==> src/rtl/multicycle_control_fsm.sv <==
// Multicycle control unit: decodes op/funct through a state machine and drives the
// datapath enables, mux selects and ALU operation code each cycle.
module multicycle_control_fsm #(
  parameter bit ILLEGAL_HALT = 1'b0
) (
  input  logic       clk,
  input  logic       reset,
  input  logic [5:0] op,
  input  logic [5:0] funct,
  input  logic       zero,
  output logic [2:0] ALUControl,
  output logic       ALUSrcA,
  output logic [1:0] ALUSrcB,
  output logic [1:0] PCSrc,
  output logic       PCEn,
  output logic       IorD,
  output logic       MemWrite,
  output logic       IRWrite,
  output logic       RegWrite,
  output logic       RegDst,
  output logic       MemtoReg,
  output logic       illegal,
  output logic [3:0] state_dbg
);

  typedef enum logic [3:0] {
    S_FETCH   = 4'd0,
    S_DECODE  = 4'd1,
    S_MEMADR  = 4'd2,
    S_MEMRD   = 4'd3,
    S_MEMWB   = 4'd4,
    S_MEMWR   = 4'd5,
    S_EXECUTE = 4'd6,
    S_ALUWB   = 4'd7,
    S_BRANCH  = 4'd8,
    S_ADDIEX  = 4'd9,
    S_ADDIWB  = 4'd10,
    S_JUMP    = 4'd11,
    S_HALT    = 4'd15
  } state_t;

  localparam logic [5:0] OP_RTYPE = 6'b000000;
  localparam logic [5:0] OP_LW    = 6'b100011;
  localparam logic [5:0] OP_SW    = 6'b101011;
  localparam logic [5:0] OP_BEQ   = 6'b000100;
  localparam logic [5:0] OP_ADDI  = 6'b001000;
  localparam logic [5:0] OP_J     = 6'b000010;

  state_t     state_q, state_d;
  logic       funct_ok;
  logic [2:0] r_alu;
  logic       pcwrite, branch;

  always_comb begin
    funct_ok = 1'b1;
    r_alu    = 3'b000;
    case (funct)
      6'b100000: r_alu = 3'b000;
      6'b100010: r_alu = 3'b001;
      6'b100100: r_alu = 3'b010;
      6'b100101: r_alu = 3'b011;
      6'b101010: r_alu = 3'b101;
      default:   funct_ok = 1'b0;
    endcase
  end

  always_ff @(posedge clk) begin
    if (reset) state_q <= S_FETCH;
    else       state_q <= state_d;
  end

  always_comb begin
    state_d    = S_FETCH;
    ALUControl = 3'b000;
    ALUSrcA    = 1'b0;
    ALUSrcB    = 2'b00;
    PCSrc      = 2'b00;
    pcwrite    = 1'b0;
    branch     = 1'b0;
    IorD       = 1'b0;
    MemWrite   = 1'b0;
    IRWrite    = 1'b0;
    RegWrite   = 1'b0;
    RegDst     = 1'b0;
    MemtoReg   = 1'b0;
    illegal    = 1'b0;
    case (state_q)
      S_FETCH: begin
        IRWrite = 1'b1;
        ALUSrcB = 2'b01;
        pcwrite = 1'b1;
        state_d = S_DECODE;
      end
      S_DECODE: begin
        ALUSrcB = 2'b11;
        case (op)
          OP_LW, OP_SW: state_d = S_MEMADR;
          OP_RTYPE:     if (funct_ok) state_d = S_EXECUTE;
                        else          illegal = 1'b1;
          OP_BEQ:       state_d = S_BRANCH;
          OP_ADDI:      state_d = S_ADDIEX;
          OP_J:         state_d = S_JUMP;
          default:      illegal = 1'b1;
        endcase
        if (illegal) state_d = ILLEGAL_HALT ? S_HALT : S_FETCH;
      end
      S_MEMADR: begin
        ALUSrcA = 1'b1;
        ALUSrcB = 2'b10;
        if (op == OP_LW)      state_d = S_MEMRD;
        else if (op == OP_SW) state_d = S_MEMWR;
      end
      S_MEMRD: begin
        IorD    = 1'b1;
        state_d = S_MEMWB;
      end
      S_MEMWB: begin
        MemtoReg = 1'b1;
        RegWrite = 1'b1;
      end
      S_MEMWR: begin
        IorD     = 1'b1;
        MemWrite = 1'b1;
      end
      S_EXECUTE: begin
        ALUSrcA    = 1'b1;
        ALUControl = r_alu;
        state_d    = S_ALUWB;
      end
      S_ALUWB: begin
        RegDst   = 1'b1;
        RegWrite = 1'b1;
      end
      S_BRANCH: begin
        ALUSrcA    = 1'b1;
        ALUControl = 3'b001;
        PCSrc      = 2'b01;
        branch     = 1'b1;
      end
      S_ADDIEX: begin
        ALUSrcA = 1'b1;
        ALUSrcB = 2'b10;
        state_d = S_ADDIWB;
      end
      S_ADDIWB: RegWrite = 1'b1;
      S_JUMP: begin
        PCSrc   = 2'b10;
        pcwrite = 1'b1;
      end
      S_HALT:  state_d = S_HALT;
      default: state_d = S_FETCH;
    endcase
    PCEn      = pcwrite | (branch & zero);
    state_dbg = state_q;
    // Reset wins over everything so an abandoned instruction can never write.
    if (reset) begin
      ALUControl = 3'b000;
      ALUSrcA    = 1'b0;
      ALUSrcB    = 2'b00;
      PCSrc      = 2'b00;
      PCEn       = 1'b0;
      IorD       = 1'b0;
      MemWrite   = 1'b0;
      IRWrite    = 1'b0;
      RegWrite   = 1'b0;
      RegDst     = 1'b0;
      MemtoReg   = 1'b0;
      illegal    = 1'b0;
      state_dbg  = 4'd0;
    end
  end

endmodule
==> config.mk <==
export PLATFORM = ihp-sg13g2
export DESIGN_NAME = multicycle_control_fsm
export DESIGN_NICKNAME = d
export VERILOG_FILES = /design/src/rtl/multicycle_control_fsm.sv
export SDC_FILE = /design/constraint.sdc
export NUM_CORES = 1
export LEC_CHECK = 0
export BUFFER_PORTS_ARGS = -buffer_cell sg13g2_buf_2
export CORE_AREA = 20 20 83 86
export DETAILED_ROUTE_END_ITERATION = 16
export DIE_AREA = 0 0 103 106
export PLACE_DENSITY_LB_ADDON = 0.2
export SYNTH_ARGS = -nofsm -noshare
export SYNTH_HDL_FRONTEND = slang
export SYNTH_SLANG_ARGS = --single-unit
==> constraint.sdc <==
create_clock -name clk -period 0.9 [get_ports clk]
set_input_delay 0.225 -clock clk [delete_from_list [all_inputs] [get_ports clk]]
set_output_delay 0.225 -clock clk [all_outputs]
set_load 0.02 [all_outputs]
==> ihp-sg13g2_excerpts/config.mk <==
# Some lines of ihp-sg13g2/config.mk
# The design's config.mk overrides what is set with ?=.
export DONT_USE_CELLS += \
sg13g2_lgcp_1 \
sg13g2_sighold \
sg13g2_slgcp_1 \
sg13g2_dfrbp_2
export CORE_MARGIN ?= 17.5
export PLACE_DENSITY ?= 0.65
export MIN_ROUTING_LAYER    ?= Metal2
export MAX_ROUTING_LAYER    ?= Metal5
==> ihp-sg13g2_excerpts/tech.lef <==
# Some lines of ihp-sg13g2/lef/sg13g2_tech.lef
LAYER Metal1
  TYPE ROUTING ;
  DIRECTION HORIZONTAL ;
  PITCH 0.42 ;
  WIDTH 0.16 ;
END Metal1
LAYER Metal2
  TYPE ROUTING ;
  DIRECTION VERTICAL ;
  PITCH 0.48 ;
  WIDTH 0.20 ;
END Metal2
LAYER Metal3
  TYPE ROUTING ;
  DIRECTION HORIZONTAL ;
  PITCH 0.42 ;
  WIDTH 0.20 ;
END Metal3
LAYER Metal4
  TYPE ROUTING ;
  DIRECTION VERTICAL ;
  PITCH 0.48 ;
  WIDTH 0.20 ;
END Metal4
LAYER Metal5
  TYPE ROUTING ;
  DIRECTION HORIZONTAL ;
  PITCH 0.42 ;
  WIDTH 0.20 ;
END Metal5
# Some lines of ihp-sg13g2/lef/sg13g2_stdcell.lef
SITE CoreSite
  CLASS CORE ;
  SIZE 0.48 BY 3.78 ;
END CoreSite
==> ihp-sg13g2_excerpts/setRC.tcl <==
# Some lines of ihp-sg13g2/setRC.tcl
# Resistance in kohm and capacitance in pF, per um of wire. Final timing uses extracted values instead.
set_layer_rc -layer Metal2 -resistance 2.53519E-03 -capacitance 1.69121E-04
set_layer_rc -layer Metal3 -resistance 1.54329E-03 -capacitance 1.82832E-04
set_layer_rc -layer Metal4 -resistance 6.31424E-04 -capacitance 1.66454E-04
set_layer_rc -layer Metal5 -resistance 6.84051E-04 -capacitance 8.57431E-05
set_wire_rc -signal -resistance 2.07259E-03 -capacitance 1.73072E-04
set_wire_rc -clock -resistance 2.48603E-03 -capacitance 1.44812E-04
==> ihp-sg13g2_excerpts/cells.lib <==
/* An excerpt, not the whole library; the values are those that the flow read. Cells: for some kinds
   of gate, the type with the most instances after synthesis (run 1). Some cells of the worst setup
   path after synthesis (run 1) are included. Some of that path's arcs have their delay table, with
   only the index points near the path's slews and loads. Where several tables fit an arc's edges,
   the slowest sets its delay; tables that set no delay on this path are left out. Everything else
   is left out. */
/* ihp-sg13g2/lib/sg13g2_stdcell_typ_1p20V_25C.lib */
library (sg13g2_stdcell_typ_1p20V_25C) {
  delay_model : table_lookup;
  capacitive_load_unit (1,pf);
  leakage_power_unit : "1pW";
  time_unit : "1ns";
  voltage_unit : "1V";
  nom_temperature : 25;
  nom_voltage : 1.2;
  operating_conditions (sg13g2_stdcell_typ_1p20V_25C) {
    process : 1;
    temperature : 25;
    voltage : 1.2;
  }
  lu_table_template (TIMING_DELAY_7x7ds1) {
    variable_1 : input_net_transition;
    variable_2 : total_output_net_capacitance;
  }
  cell (sg13g2_a21o_1) {
    area : 12.7008;
    pin (X) {
      direction : "output";
      function : "((A1*A2)+B1)";
      timing () {
        related_pin : "B1";
        timing_sense : positive_unate;
        timing_type : combinational;
        when : "(A1 * !A2)";
        cell_rise (TIMING_DELAY_7x7ds1) {
          index_1 ("0.3294, 0.6408");
          index_2 ("0.001, 0.0234, 0.039");
          values ( \
            "0.137853, 0.21279, 0.256154", \
            "0.178423, 0.263195, 0.306937" \
          );
        }
      }
    }
    pin (A1) {
      direction : "input";
      capacitance : 0.00271758;
    }
    pin (A2) {
      direction : "input";
      capacitance : 0.00280734;
    }
    pin (B1) {
      direction : "input";
      capacitance : 0.00263163;
    }
  }
  cell (sg13g2_a21oi_1) {
    area : 9.072;
    cell_leakage_power : 114.477;
    pin (Y) {
      direction : "output";
      function : "!((A1*A2)+B1)";
    }
    pin (A1) {
      direction : "input";
      capacitance : 0.00301392;
    }
    pin (A2) {
      direction : "input";
      capacitance : 0.00304949;
    }
    pin (B1) {
      direction : "input";
      capacitance : 0.00287829;
    }
  }
  cell (sg13g2_buf_16) {
    area : 45.36;
    pin (X) {
      direction : "output";
      function : "A";
      timing () {
        related_pin : "A";
        timing_sense : positive_unate;
        timing_type : combinational;
        cell_fall (TIMING_DELAY_7x7ds1) {
          index_1 ("0.0186, 0.0966");
          index_2 ("0.001, 0.3744, 0.624");
          values ( \
            "0.0631229, 0.12956, 0.165312", \
            "0.100157, 0.167888, 0.203552" \
          );
        }
      }
    }
    pin (A) {
      direction : "input";
      capacitance : 0.0170499;
    }
  }
  cell (sg13g2_dfrbpq_1) {
    area : 48.9888;
    pin (Q) {
      direction : "output";
      function : "IQ";
      timing () {
        related_pin : "CLK";
        timing_sense : non_unate;
        timing_type : rising_edge;
        cell_fall (TIMING_DELAY_7x7ds1) {
          index_1 ("0.0186, 0.0966");
          index_2 ("0.001, 0.0234");
          values ( \
            "0.154285, 0.209118", \
            "0.191894, 0.246853" \
          );
        }
      }
    }
    pin (CLK) {
      direction : "input";
      capacitance : 0.00276968;
    }
    pin (D) {
      direction : "input";
      capacitance : 0.00141962;
    }
    pin (RESET_B) {
      direction : "input";
      capacitance : 0.00508666;
    }
    ff (IQ,IQN) {
      clear : "RESET_B'";
      clocked_on : "CLK";
      next_state : "D";
    }
  }
  cell (sg13g2_inv_1) {
    area : 5.4432;
    cell_leakage_power : 63.0032;
    pin (Y) {
      direction : "output";
      function : "!(A)";
      timing () {
        related_pin : "A";
        timing_sense : negative_unate;
        timing_type : combinational;
        cell_rise (TIMING_DELAY_7x7ds1) {
          index_1 ("0.0186, 0.0966");
          index_2 ("0.001, 0.0234");
          values ( \
            "0.0205647, 0.0848969", \
            "0.0398334, 0.127379" \
          );
        }
      }
    }
    pin (A) {
      direction : "input";
      capacitance : 0.00286745;
    }
  }
  cell (sg13g2_nand2_1) {
    area : 7.2576;
    cell_leakage_power : 81.2456;
    pin (Y) {
      direction : "output";
      function : "!(A*B)";
    }
    pin (A) {
      direction : "input";
      capacitance : 0.00288593;
    }
    pin (B) {
      direction : "input";
      capacitance : 0.00297812;
    }
  }
  cell (sg13g2_nor3_1) {
    area : 9.072;
    cell_leakage_power : 95.0841;
    pin (Y) {
      direction : "output";
      function : "!(A+B+C)";
    }
    pin (A) {
      direction : "input";
      capacitance : 0.00301098;
    }
    pin (B) {
      direction : "input";
      capacitance : 0.00302226;
    }
    pin (C) {
      direction : "input";
      capacitance : 0.00289876;
    }
  }
  cell (sg13g2_o21ai_1) {
    area : 9.072;
    cell_leakage_power : 126.64;
    pin (Y) {
      direction : "output";
      function : "!((A1+A2)*B1)";
    }
    pin (A1) {
      direction : "input";
      capacitance : 0.00337155;
    }
    pin (A2) {
      direction : "input";
      capacitance : 0.0033406;
    }
    pin (B1) {
      direction : "input";
      capacitance : 0.00320963;
    }
  }
}
-- Cells and area after synthesis (run 1), for the excerpt's cell types
- cells by type (library cell ; count ; area (sq um)):
    o21ai_1 ; 15 ; 136.1
    nor3_1 ; 13 ; 117.9
    nand2_1 ; 9 ; 65.3
    a21oi_1 ; 8 ; 72.6
    inv_1 ; 6 ; 32.7
    dfrbpq_1 ; 4 ; 196.0
    a21o_1 ; 4 ; 50.8
    buf_16 ; 2 ; 90.7
    types not in the excerpt (20) ; 46 ; 446.3
    total ; 107 ; 1208.4

-- Slew, load and delay along the worst setup path after synthesis (run 1)
OpenSTA, ideal clock, no wires.
- path type: register to output
- clock arrival at the launching flip-flop: 0.0000 ns
- arcs (library cell ; pins ; transitions ; input transition (ns) ; fanout ; load capacitance (pF) ; arc delay (ns)):
    dfrbpq_1 ; CLK -> Q ; rise -> fall ; 0.0000 ; 1 ; 0.0168 ; 0.1839
    buf_16 ; A -> X ; fall -> fall ; 0.0597 ; 10 ; 0.0366 ; 0.0890
    inv_1 ; A -> Y ; fall -> rise ; 0.0242 ; 5 ; 0.0156 ; 0.0650
    nand2_1 ; A -> Y ; rise -> fall ; 0.0711 ; 4 ; 0.0108 ; 0.0922
    nor4_1 ; D -> Y ; fall -> rise ; 0.0798 ; 2 ; 0.0227 ; 0.3522
    a21o_1 ; B1 -> X ; rise -> rise ; 0.4311 ; 1 ; 0.0200 ; 0.2174
- data arrival time: 0.9998 ns
- required time: 0.6750 ns
- slack: -0.3248 ns

==> qor.txt, run 1 <==
status = finished with violations
failing checks = negative setup slack
post-layout util = 62.7%
Leak = 107 nW
setup_tns = -3.38 ns
Final Hold Vio Count = 0
unrepaired setup endpoints after global routing = true
Top Registers = state_q (4)
Via density = 5.31
Max VDD drop = 0.000979 V
Yosys reg bits = 4
placed instance count = 189
crit path kind = flop to output port
CP Capture Type = output port
Design Power = 0.000584 W
Clock Sinks = 4
yosys warns = 1
core box area = 3770 sq um
Max Slew Vio Count = 0
grt total ovfl = 0
Post-synth top flop = dfrbpq_1
n_taps = 0
Highest Signal Layer = Metal4
max reg flops = 4
CP required = 0.67 ns
detailed-placement wirelength estimate = 3.25 mm
WP data arrival = 0.91 ns
CTS tree = done
die width = 103 um
synthesized cell area = 1210 sq um
Final ANT Viol Nets = 0
post-synth top area share = 16.2%
Post-Route WL = 4.45 mm
Residual DRC = 0
antenna violations before repair = 0
routed vias = 1088
routability cong. = 0.544
FP Rows = 16
most frequent cells in the layout = buf_1, buf_2, o21ai_1, buf_8
Reg area = 203 sq um
root buffer cell = buf_2
period utilization = 126%
Tightest Hold Check Type = primary input to flop
Initial DRC Count = 60
Worst-path clk slew = 0.03 ns
DR pass1 iterations = 4
share of post-route cells with drive strength above 1 = 46.8%
Final Setup Violations = 22
final setup margin = -0.236 ns
WL Metal2 = 2.54 mm
post-DR wirelength/cell = 21.7 um
CTS Hold Bufs = 0
IO Count = 35
Initial Util = 32.0%
largest net degree at the start of global routing = 8
Global Route Usage Sum = 5.25%
Largest Register = state_q
Slew @ Worst Pin = 0.179 ns
DR WL Metal3 = 1.78 mm
FMAX = 880 MHz
synthesized area per cell = 11.3 sq um
Final Non-Filler Cells = 205
Die Ht = 106 um
htree depth = 1
Cells after Synth = 107
IO Port Bufs = 34
Longest Clk Path Bufs = 2
startpoint types = flop
final net count = 222
max-capacitance violation count = 0
most common cell after layout, fill and taps aside = buf_1
Crit Path Max Fanout = 5
Tmin final = 1.14 ns
Seq/Total Area, Yosys = 16.2%
Layout area overhead = 95.9%
die area = 10900 sq um
wire length on Metal4 = 129 um
Rel. slew slack = 92.8%
max-fanout violation count = 0
worst skew pair latency = 0.13 ns
top cells by area, synth = dfrbpq_1, o21ai_1, nor3_1
Worst Skew = 0.00245 ns
area leader, netlist = dfrbpq_1
number of global-route vias before repair = 1064
diode count = 0
number of CTS-inserted buffers = 3
area of the multi-input gates = 971 sq um
synth unique cells = 28
fillers = 216
global-route wire length before repair = 6.54 mm
PwrDens = 247 nW/um^2
-- cell families (layout without fill, tap and decap cells) --
group                     Yosys count  in the layout  synth area share (%)
other                               1              4                 0.601
and+or+nand+nor                    57             57                  42.8
xor gates and xnor gates            2              2                  2.40
DFF                                 4              4                  16.2
AOI/OAI and AO/OA                  28             28                  22.4
buffers and inverters              15            110                  15.6
-- layer usage --
| metal | up-vias | GRT usage (%) |
|---|---|---|
| Metal3 | 27 | 7.97 |
| Metal2 | 491 | 13.8 |
| Metal5 | - | 0 |
| Metal1 | 570 | - |
| Metal4 | 0 | 0.138 |
-- where the power goes --
group	internal (W)	switching (W)	total, W
Combinational	0.000109	0.000112	0.000222
Sequential	0.000248	0.00000500	0.000253
Clock	0.0000650	0.0000439	0.000109
Total	0.000422	0.000161	0.000584
-- cell usage after synthesis (3+ instances only) --
library cell,n
a21o_1,4
a21oi_1,8
buf_1,3
dfrbpq_1,4
inv_1,6
nand2_1,9
nand2b_1,3
nand3_1,7
nor2_1,9
nor3_1,13
nor4_1,6
o21ai_1,15
-- timing repair --
| action | 4_1_cts | 5_1_grt |
|---|---|---|
| endpoints found under the hold margin | 0 | 0 |
| pin swaps | 8 | 11 |
| setup endpoints to repair | 24 | 24 |
| setup buffers | 6 | 8 |
| resized for setup | 25 | 32 |
-- cell type report --
class                   count  area share, %
inverters                   8           2.99
multi-input cells          87           41.0
flip-flops and latches      4           8.58
tie cells                   4           1.23
clock buffers               3           1.15
repair buffers             99           45.1
-- worst max-delay path, cell delays in order (launching register included) --
cell and delay, ns:
dfrbpq_2 0.24, buf_4 0.13, buf_2 0.10, xnor2_1 0.10, nor3_2 0.09, buf_2 0.12
-- path summary, 6_finish.rpt --
check | startpoint | to | slack, ns | cells past startpoint
min reg2reg | state_q[1] | state_q[3] | 0.51 | 4
max | state_q[2] | IorD | -0.24 | 5
min | reset | state_q[0] | 0.46 | 5
max reg2reg | state_q[3] | state_q[1] | -0.10 | 7
-- metrics by stage --
stage | hold slack [ns] | worst slack (ns) | area (sq um)
2_1_floorplan | 0.382 | -0.106 | 1330
3_3_place_gp | 0.424 | -0.196 | 1870
3_5_place_dp | 0.434 | -0.254 | 1870
4_1_cts | 0.447 | -0.249 | 2110
5_1_grt | 0.471 | -0.334 | 2370
6_report | 0.462 | -0.236 | 2370
Note: power is estimated with default switching activity, not from simulation.
==> inputs of run 2 (changes only) <==
- PLACE_DENSITY: default -> 0.69
- PLACE_DENSITY_LB_ADDON: 0.2 -> default
==> run 2 against run 1 <==
  * The flow still finishes with violations (negative setup slack)
  * Clock power about the same
  * Via count up 8.7%
  * Register-to-register slack worse by 0.13 ns
  * Hold slack better by 0.044 ns
  * Cell area up 14%
  * Core utilization up 8.8 points
  * Non-clock buffer count up 2
  * Setup slack worse by 0.031 ns
  * Largest power group is now combinational cells
==> qor.txt, run 2 (synthesized netlist as in run 1, its figures left out) <==
Final Non-Filler Cells = 207 (was 205)
IO Count = 35 (unchanged)
CTS Hold Bufs = 0 (unchanged)
Crit-path slowest cell = dfrbpq_2 (unchanged)
Top Registers = state_q (4) (unchanged)
final setup margin = -0.267 ns (was -0.236 ns)
Initial DRC Count = 174 (was 60)
Final ANT Viol Nets = 0 (unchanged)
Via density = 5.71 (was 5.31)
core box area = 3770 sq um (unchanged)
Worst Skew = 0.000728 ns (was 0.00245 ns)
worst skew pair latency = 0.14 ns (was 0.13 ns)
CP max stage delay = 0.22 ns (was 0.24 ns)
Final Setup Violations = 23 (was 22)
htree depth = 1 (unchanged)
period utilization = 130% (was 126%)
FP Rows = 16 (unchanged)
routed vias = 1183 (was 1088)
number of global-route vias before repair = 1093 (was 1064)
DR pass1 iterations = 4 (unchanged)
Die Ht = 106 um (unchanged)
Post-Route WL = 5.44 mm (was 4.45 mm)
Tmin final = 1.17 ns (was 1.14 ns)
n_taps = 0 (unchanged)
max reg flops = 4 (unchanged)
largest net degree at the start of global routing = 9 (was 8)
most frequent cells in the layout = buf_2, buf_1, buf_8 (was buf_1, buf_2, o21ai_1, buf_8)
routability cong. = 0.598 (was 0.544)
IO Port Bufs = 34 (unchanged)
Layout area overhead = 124% (was 95.9%)
crit-path cells = buf_8 -> nand2_2 -> buf_2 -> nand2b_2 -> a21oi_2 -> buf_8 (was buf_4 -> buf_2 -> xnor2_1 -> nor3_2 -> buf_2)
Crit Path Max Fanout = 4 (was 5)
root buffer cell = buf_2 (unchanged)
Worst-path clk slew = 0.03 ns (about the same)
post-DR wirelength/cell = 26.3 um (was 21.7 um)
unrepaired setup endpoints after global routing = true (unchanged)
Global Route Usage Sum = 5.67% (was 5.25%)
Reg area = 203 sq um (unchanged)
CP Capture Type = output port (unchanged)
most common cell after layout, fill and taps aside = buf_2 (was buf_1)
Leak = 101 nW (was 107 nW)
antenna violations before repair = 0 (unchanged)
Initial Util = 32.0% (unchanged)
GRT busiest layer = Metal2 (unchanged)
PwrDens = 240 nW/um^2 (was 247 nW/um^2)
diode count = 0 (unchanged)
failing checks = negative setup slack (unchanged)
die area = 10900 sq um (unchanged)
Largest Register = state_q (unchanged)
final net count = 224 (was 222)
Max Slew Vio Count = 0 (unchanged)
CP required = 0.67 ns (about the same)
crit path kind = flop to output port (unchanged)
Slew @ Worst Pin = 0.198 ns (was 0.179 ns)
global routing usage on Metal4 = 0% (was 0.138%)
Clock Sinks = 4 (unchanged)
grt total ovfl = 0 (unchanged)
Max VDD drop = 0.00102 V (was 0.000979 V)
placed instance count = 184 (was 189)
max-fanout violation count = 0 (unchanged)
post-layout util = 71.6% (was 62.7%)
most frequent CP cell = buf_8 (was buf_2)
status = finished with violations (unchanged)
Crit path max-delay family = buffers and inverters (unchanged)
Final Hold Vio Count = 0 (unchanged)
max-capacitance violation count = 0 (unchanged)
Longest Clk Path Bufs = 2 (unchanged)
number of CTS-inserted buffers = 3 (unchanged)
WP data arrival = 0.94 ns (was 0.91 ns)
CTS tree = done (unchanged)
grt Metal2 use = 14.9% (was 13.8%)
setup_tns = -4.32 ns (was -3.38 ns)
FMAX = 857 MHz (was 880 MHz)
global-route wire length before repair = 7.03 mm (was 6.54 mm)
area of the multi-input gates = 996 sq um (was 971 sq um)
CP Buf/Inv Count = 3 (unchanged)
share of post-route cells with drive strength above 1 = 55.6% (was 46.8%)
Rel. slew slack = 92.1% (was 92.8%)
Tightest Hold Check Type = primary input to flop (unchanged)
fillers = 171 (was 216)
routing usage on Metal3 = 8.76% (was 7.97%)
Residual DRC = 0 (unchanged)
startpoint types = flop (unchanged)
die width = 103 um (unchanged)
detailed-placement wirelength estimate = 3.24 mm (was 3.25 mm)
run 2: changes by cell type in the layout (fill, tap and decap cells not counted), moves of 2 or more:
cell,previous run,this run
buf_16,0,2
buf_4,5,2
buf_8,15,29
buf_1,42,31
nor2_2,3,5
nor3_2,7,9
nor3_1,7,5
nor2_1,6,4
run 2: routing by layer:
layer   share of wire, %  routed length (um)
Metal5                 0                   0
Metal4               7.5                 409
Metal3                40                2150
Metal2                53                2880
run 2: area by class of cell:
type                       count  area share (%)
clock buffer                   3            1.01
multi-input combinational     87            36.9
inverter                       8            3.02
tie                            4            1.07
sequential                     4            7.52
timing repair buffer         101            50.5
run 2: path summary, 6_finish.rpt:
path	from	endpoint	slack, ns	depth (start not counted)
max	state_q[3]	ALUSrcA	-0.27	6
min	reset	state_q[2]	0.51	5
max reg2reg	state_q[2]	state_q[1]	-0.23	7
min reg2reg	state_q[3]	state_q[3]	0.55	4
run 2: stage by stage:
step | hold slack, ns | setup slack, ns | instance area (sq um) | power, W
5_1_grt | 0.510 | -0.311 | 2700 | 0.000677
2_1_floorplan | 0.382 | -0.106 | 1330 | 0.000344
3_3_place_gp | 0.502 | -0.169 | 1860 | 0.000420
4_1_cts | 0.458 | -0.250 | 2340 | 0.000578
6_report | 0.506 | -0.267 | 2700 | 0.000649
3_5_place_dp | 0.516 | -0.250 | 1860 | 0.000425
run 2: power breakdown:
part / internal (W) / switching [W] / total, W
combinational: 0.000154 / 0.000131 / 0.000285
sequential: 0.000248 / 0.00000579 / 0.000254
clock: 0.0000649 / 0.0000441 / 0.000109
total: 0.000467 / 0.000181 / 0.000649
run 2: tightest hold or removal path: stages:
cell	delay, ns
buf_2	0.08
buf_2	0.11
a21oi_1	0.06
o21ai_1	0.09
a21oi_1	0.05
run 2: repair_timing:
action                                  in CTS  in global routing
resized for setup                           51                 41
setup buffers                               15                  8
endpoints found under the hold margin        0                  0
endpoints found under the setup margin      24                 24
pin swaps                                   13                 25
==> inputs of run 3 (changes only) <==
- CTS_BUF_LIST: default -> sg13g2_buf_4
==> run 3 against run 2 <==
  * The run still ends with negative setup slack unresolved
  * Register-to-register slack better by 0.05 ns
  * Non-clock buffer count down 4
  * Combinational power down 18%
  * Global-route usage down 0.32 points
  * Core utilization down 8.0 points
  * First-iteration DRC count down 47%
  * Count of clock-buffer cells in the layout unchanged
  * Highest routed layer unchanged
==> qor.txt, run 3 (synthesized netlist as in run 1, its figures left out) <==
status = finished with violations (unchanged)
failing checks = negative setup slack (unchanged)
hold depth = 5 (unchanged)
reg-to-reg endpoint = state_q[1] (unchanged)
final setup margin = -0.242 ns (was -0.267 ns)
Slew @ Worst Pin = 0.194 ns (was 0.198 ns)
startpoint types = flop (unchanged)
grt Metal2 use = 13.7% (was 14.9%)
Top Registers = state_q (4) (unchanged)
Tmin final = 1.14 ns (was 1.17 ns)
R2R depth = 7 (unchanged)
largest net degree at the start of global routing = 9 (unchanged)
grt total ovfl = 0 (unchanged)
routed vias = 1110 (was 1183)
Clock Sinks = 4 (unchanged)
FP Rows = 16 (unchanged)
DR pass1 iterations = 4 (unchanged)
share of post-route cells with drive strength above 1 = 48.8% (was 55.6%)
worst reg2reg setup slack = -0.18 ns (was -0.23 ns)
critical hold path startpoint = reset (unchanged)
routability cong. = 0.598 (unchanged)
detailed-placement wirelength estimate = 3.24 mm (unchanged)
Max Slew Vio Count = 0 (unchanged)
RR Startpoint = state_q[2] (unchanged)
final net count = 220 (was 224)
core box area = 3770 sq um (unchanged)
Tightest Hold Check Type = primary input to flop (unchanged)
routing usage on Metal3 = 8.53% (was 8.76%)
CP Capture Type = output port (unchanged)
FMAX = 876 MHz (was 857 MHz)
number of global-route vias before repair = 1082 (was 1093)
placed instance count = 184 (unchanged)
Via density = 5.47 (was 5.71)
Leak = 111 nW (was 101 nW)
Global Route Usage Sum = 5.36% (was 5.67%)
antenna violations before repair = 0 (unchanged)
most common cell after layout, fill and taps aside = buf_2 (unchanged)
Design Power = 0.000654 W (was 0.000649 W)
dpl cell area = 1860 sq um (unchanged)
Die Ht = 106 um (unchanged)
max-capacitance violation count = 0 (unchanged)
most frequent cells in the layout = buf_2, buf_1, buf_8 (unchanged)
CTS tree = done (unchanged)
GRT busiest layer = Metal2 (unchanged)
max-fanout violation count = 0 (unchanged)
Worst-path clk slew = 0.03 ns (about the same)
htree depth = 1 (unchanged)
WP data arrival = 0.92 ns (was 0.94 ns)
Final Hold Vio Count = 0 (unchanged)
Initial DRC Count = 92 (was 174)
global routing usage on Metal4 = 0% (unchanged)
Crit-path slowest cell = dfrbpq_2 (unchanged)
Initial Util = 32.0% (unchanged)
unrepaired setup endpoints after global routing = true (unchanged)
crit path kind = flop to output port (unchanged)
Worst Skew = 0.000570 ns (was 0.000728 ns)
Final Non-Filler Cells = 203 (was 207)
n_taps = 0 (unchanged)
PwrDens = 272 nW/um^2 (was 240 nW/um^2)
die width = 103 um (unchanged)
post-layout util = 63.6% (was 71.6%)
Layout area overhead = 98.6% (was 124%)
Longest Clk Path Bufs = 2 (unchanged)
period utilization = 127% (was 130%)
IO Port Bufs = 34 (unchanged)
die area = 10900 sq um (unchanged)
design area = 2400 sq um (was 2700 sq um)
Final Setup Violations = 23 (unchanged)
diode count = 0 (unchanged)
Residual DRC = 0 (unchanged)
Rel. slew slack = 92.3% (was 92.1%)
fillers = 197 (was 171)
post-DR wirelength/cell = 22.0 um (was 26.3 um)
CP required = 0.67 ns (about the same)
global-route wire length before repair = 6.62 mm (was 7.03 mm)
Final ANT Viol Nets = 0 (unchanged)
Crit Path Max Fanout = 8 (was 4)
most frequent CP cell = buf_8 (unchanged)
worst skew pair latency = 0.15 ns (was 0.14 ns)
crit-path cells = buf_1 -> buf_8 -> nand3_1 -> a21oi_2 -> buf_8 (was buf_8 -> nand2_2 -> buf_2 -> nand2b_2 -> a21oi_2 -> buf_8)
IO Count = 35 (unchanged)
max reg flops = 4 (unchanged)
CTS Hold Bufs = 0 (unchanged)
Max VDD drop = 0.000760 V (was 0.00102 V)
Post-Route WL = 4.46 mm (was 5.44 mm)
number of CTS-inserted buffers = 3 (unchanged)
CP max stage delay = 0.23 ns (was 0.22 ns)
hold worst-path end = state_q[2] (unchanged)
root buffer cell = buf_4 (was buf_2)
Largest Register = state_q (unchanged)
==> run 3: cell count changes in the layout (fill, tap and decap cells not counted), sizes merged <==
cell | previous run | this run
buf | 104 | 100
==> run 3: repair_timing <==
action,CTS,global route
pin swaps,12,16
setup endpoints to repair,24,24
resized for setup,45,15
setup buffers,13,5
==> run 3: final cells by class <==
| cell class | instances | area [sq um] | area share (%) |
|---|---|---|---|
| sequential | 4 | 203 | 8.47 |
| inverter | 8 | 67.1 | 2.80 |
| multi-input combinational | 87 | 967 | 40.3 |
| tie | 4 | 29.0 | 1.21 |
| clock buffer | 3 | 43.5 | 1.81 |
| timing repair buffer | 97 | 1090 | 45.4 |
==> run 3: power breakdown <==
group,switching (W),total [W],internal [W]
logic,0.000114,0.000235,0.000121
clock network,0.0000458,0.000167,0.000121
registers,0.00000435,0.000253,0.000248
total,0.000164,0.000654,0.000490
==> run 3: per-stage QoR <==
| step | worst slack (ns) | TNS, ns | hold slack [ns] |
|---|---|---|---|
| final | -0.242 | -3.96 | 0.482 |
| after detailed placement | -0.250 | -2.22 | 0.516 |
| after floorplan | -0.106 | -0.176 | 0.382 |
| after CTS | -0.266 | -3.60 | 0.464 |
| after global placement | -0.169 | -1.74 | 0.502 |
| after global routing | -0.299 | -5.33 | 0.501 |
==> run 3: layer usage <==
layer | routed length [um] | vias to the layer above
Metal5 | 0 | -
Metal4 | 156 | 0
Metal3 | 1950 | 34
Metal2 | 2350 | 504
Metal1 | - | 572
==> run 3: how the worst max path moves through the flow <==
| stage | from | to | slack [ns] | cells past startpoint |
|---|---|---|---|---|
| 2_1_floorplan | state_q[2] | ALUControl[0] | -0.11 | 5 |
| 3_3_place_gp | op[4] | illegal | -0.17 | 5 |
| 3_5_place_dp | op[3] | illegal | -0.25 | 6 |
| 4_1_cts | state_q[2] | ALUControl[2] | -0.27 | 4 |
| 5_1_grt | state_q[0] | ALUControl[2] | -0.30 | 5 |
| 6_report | state_q[1] | ALUSrcB[1] | -0.24 | 5 |
==> run 3: critical path: cells and delay by family, from the launching register on <==
family	cells	cell delay (ns)
AOI/OAI and AO/OA	1	0.11
buffers and inverters	3	0.28
DFF	1	0.23
and+or+nand+nor	1	0.14
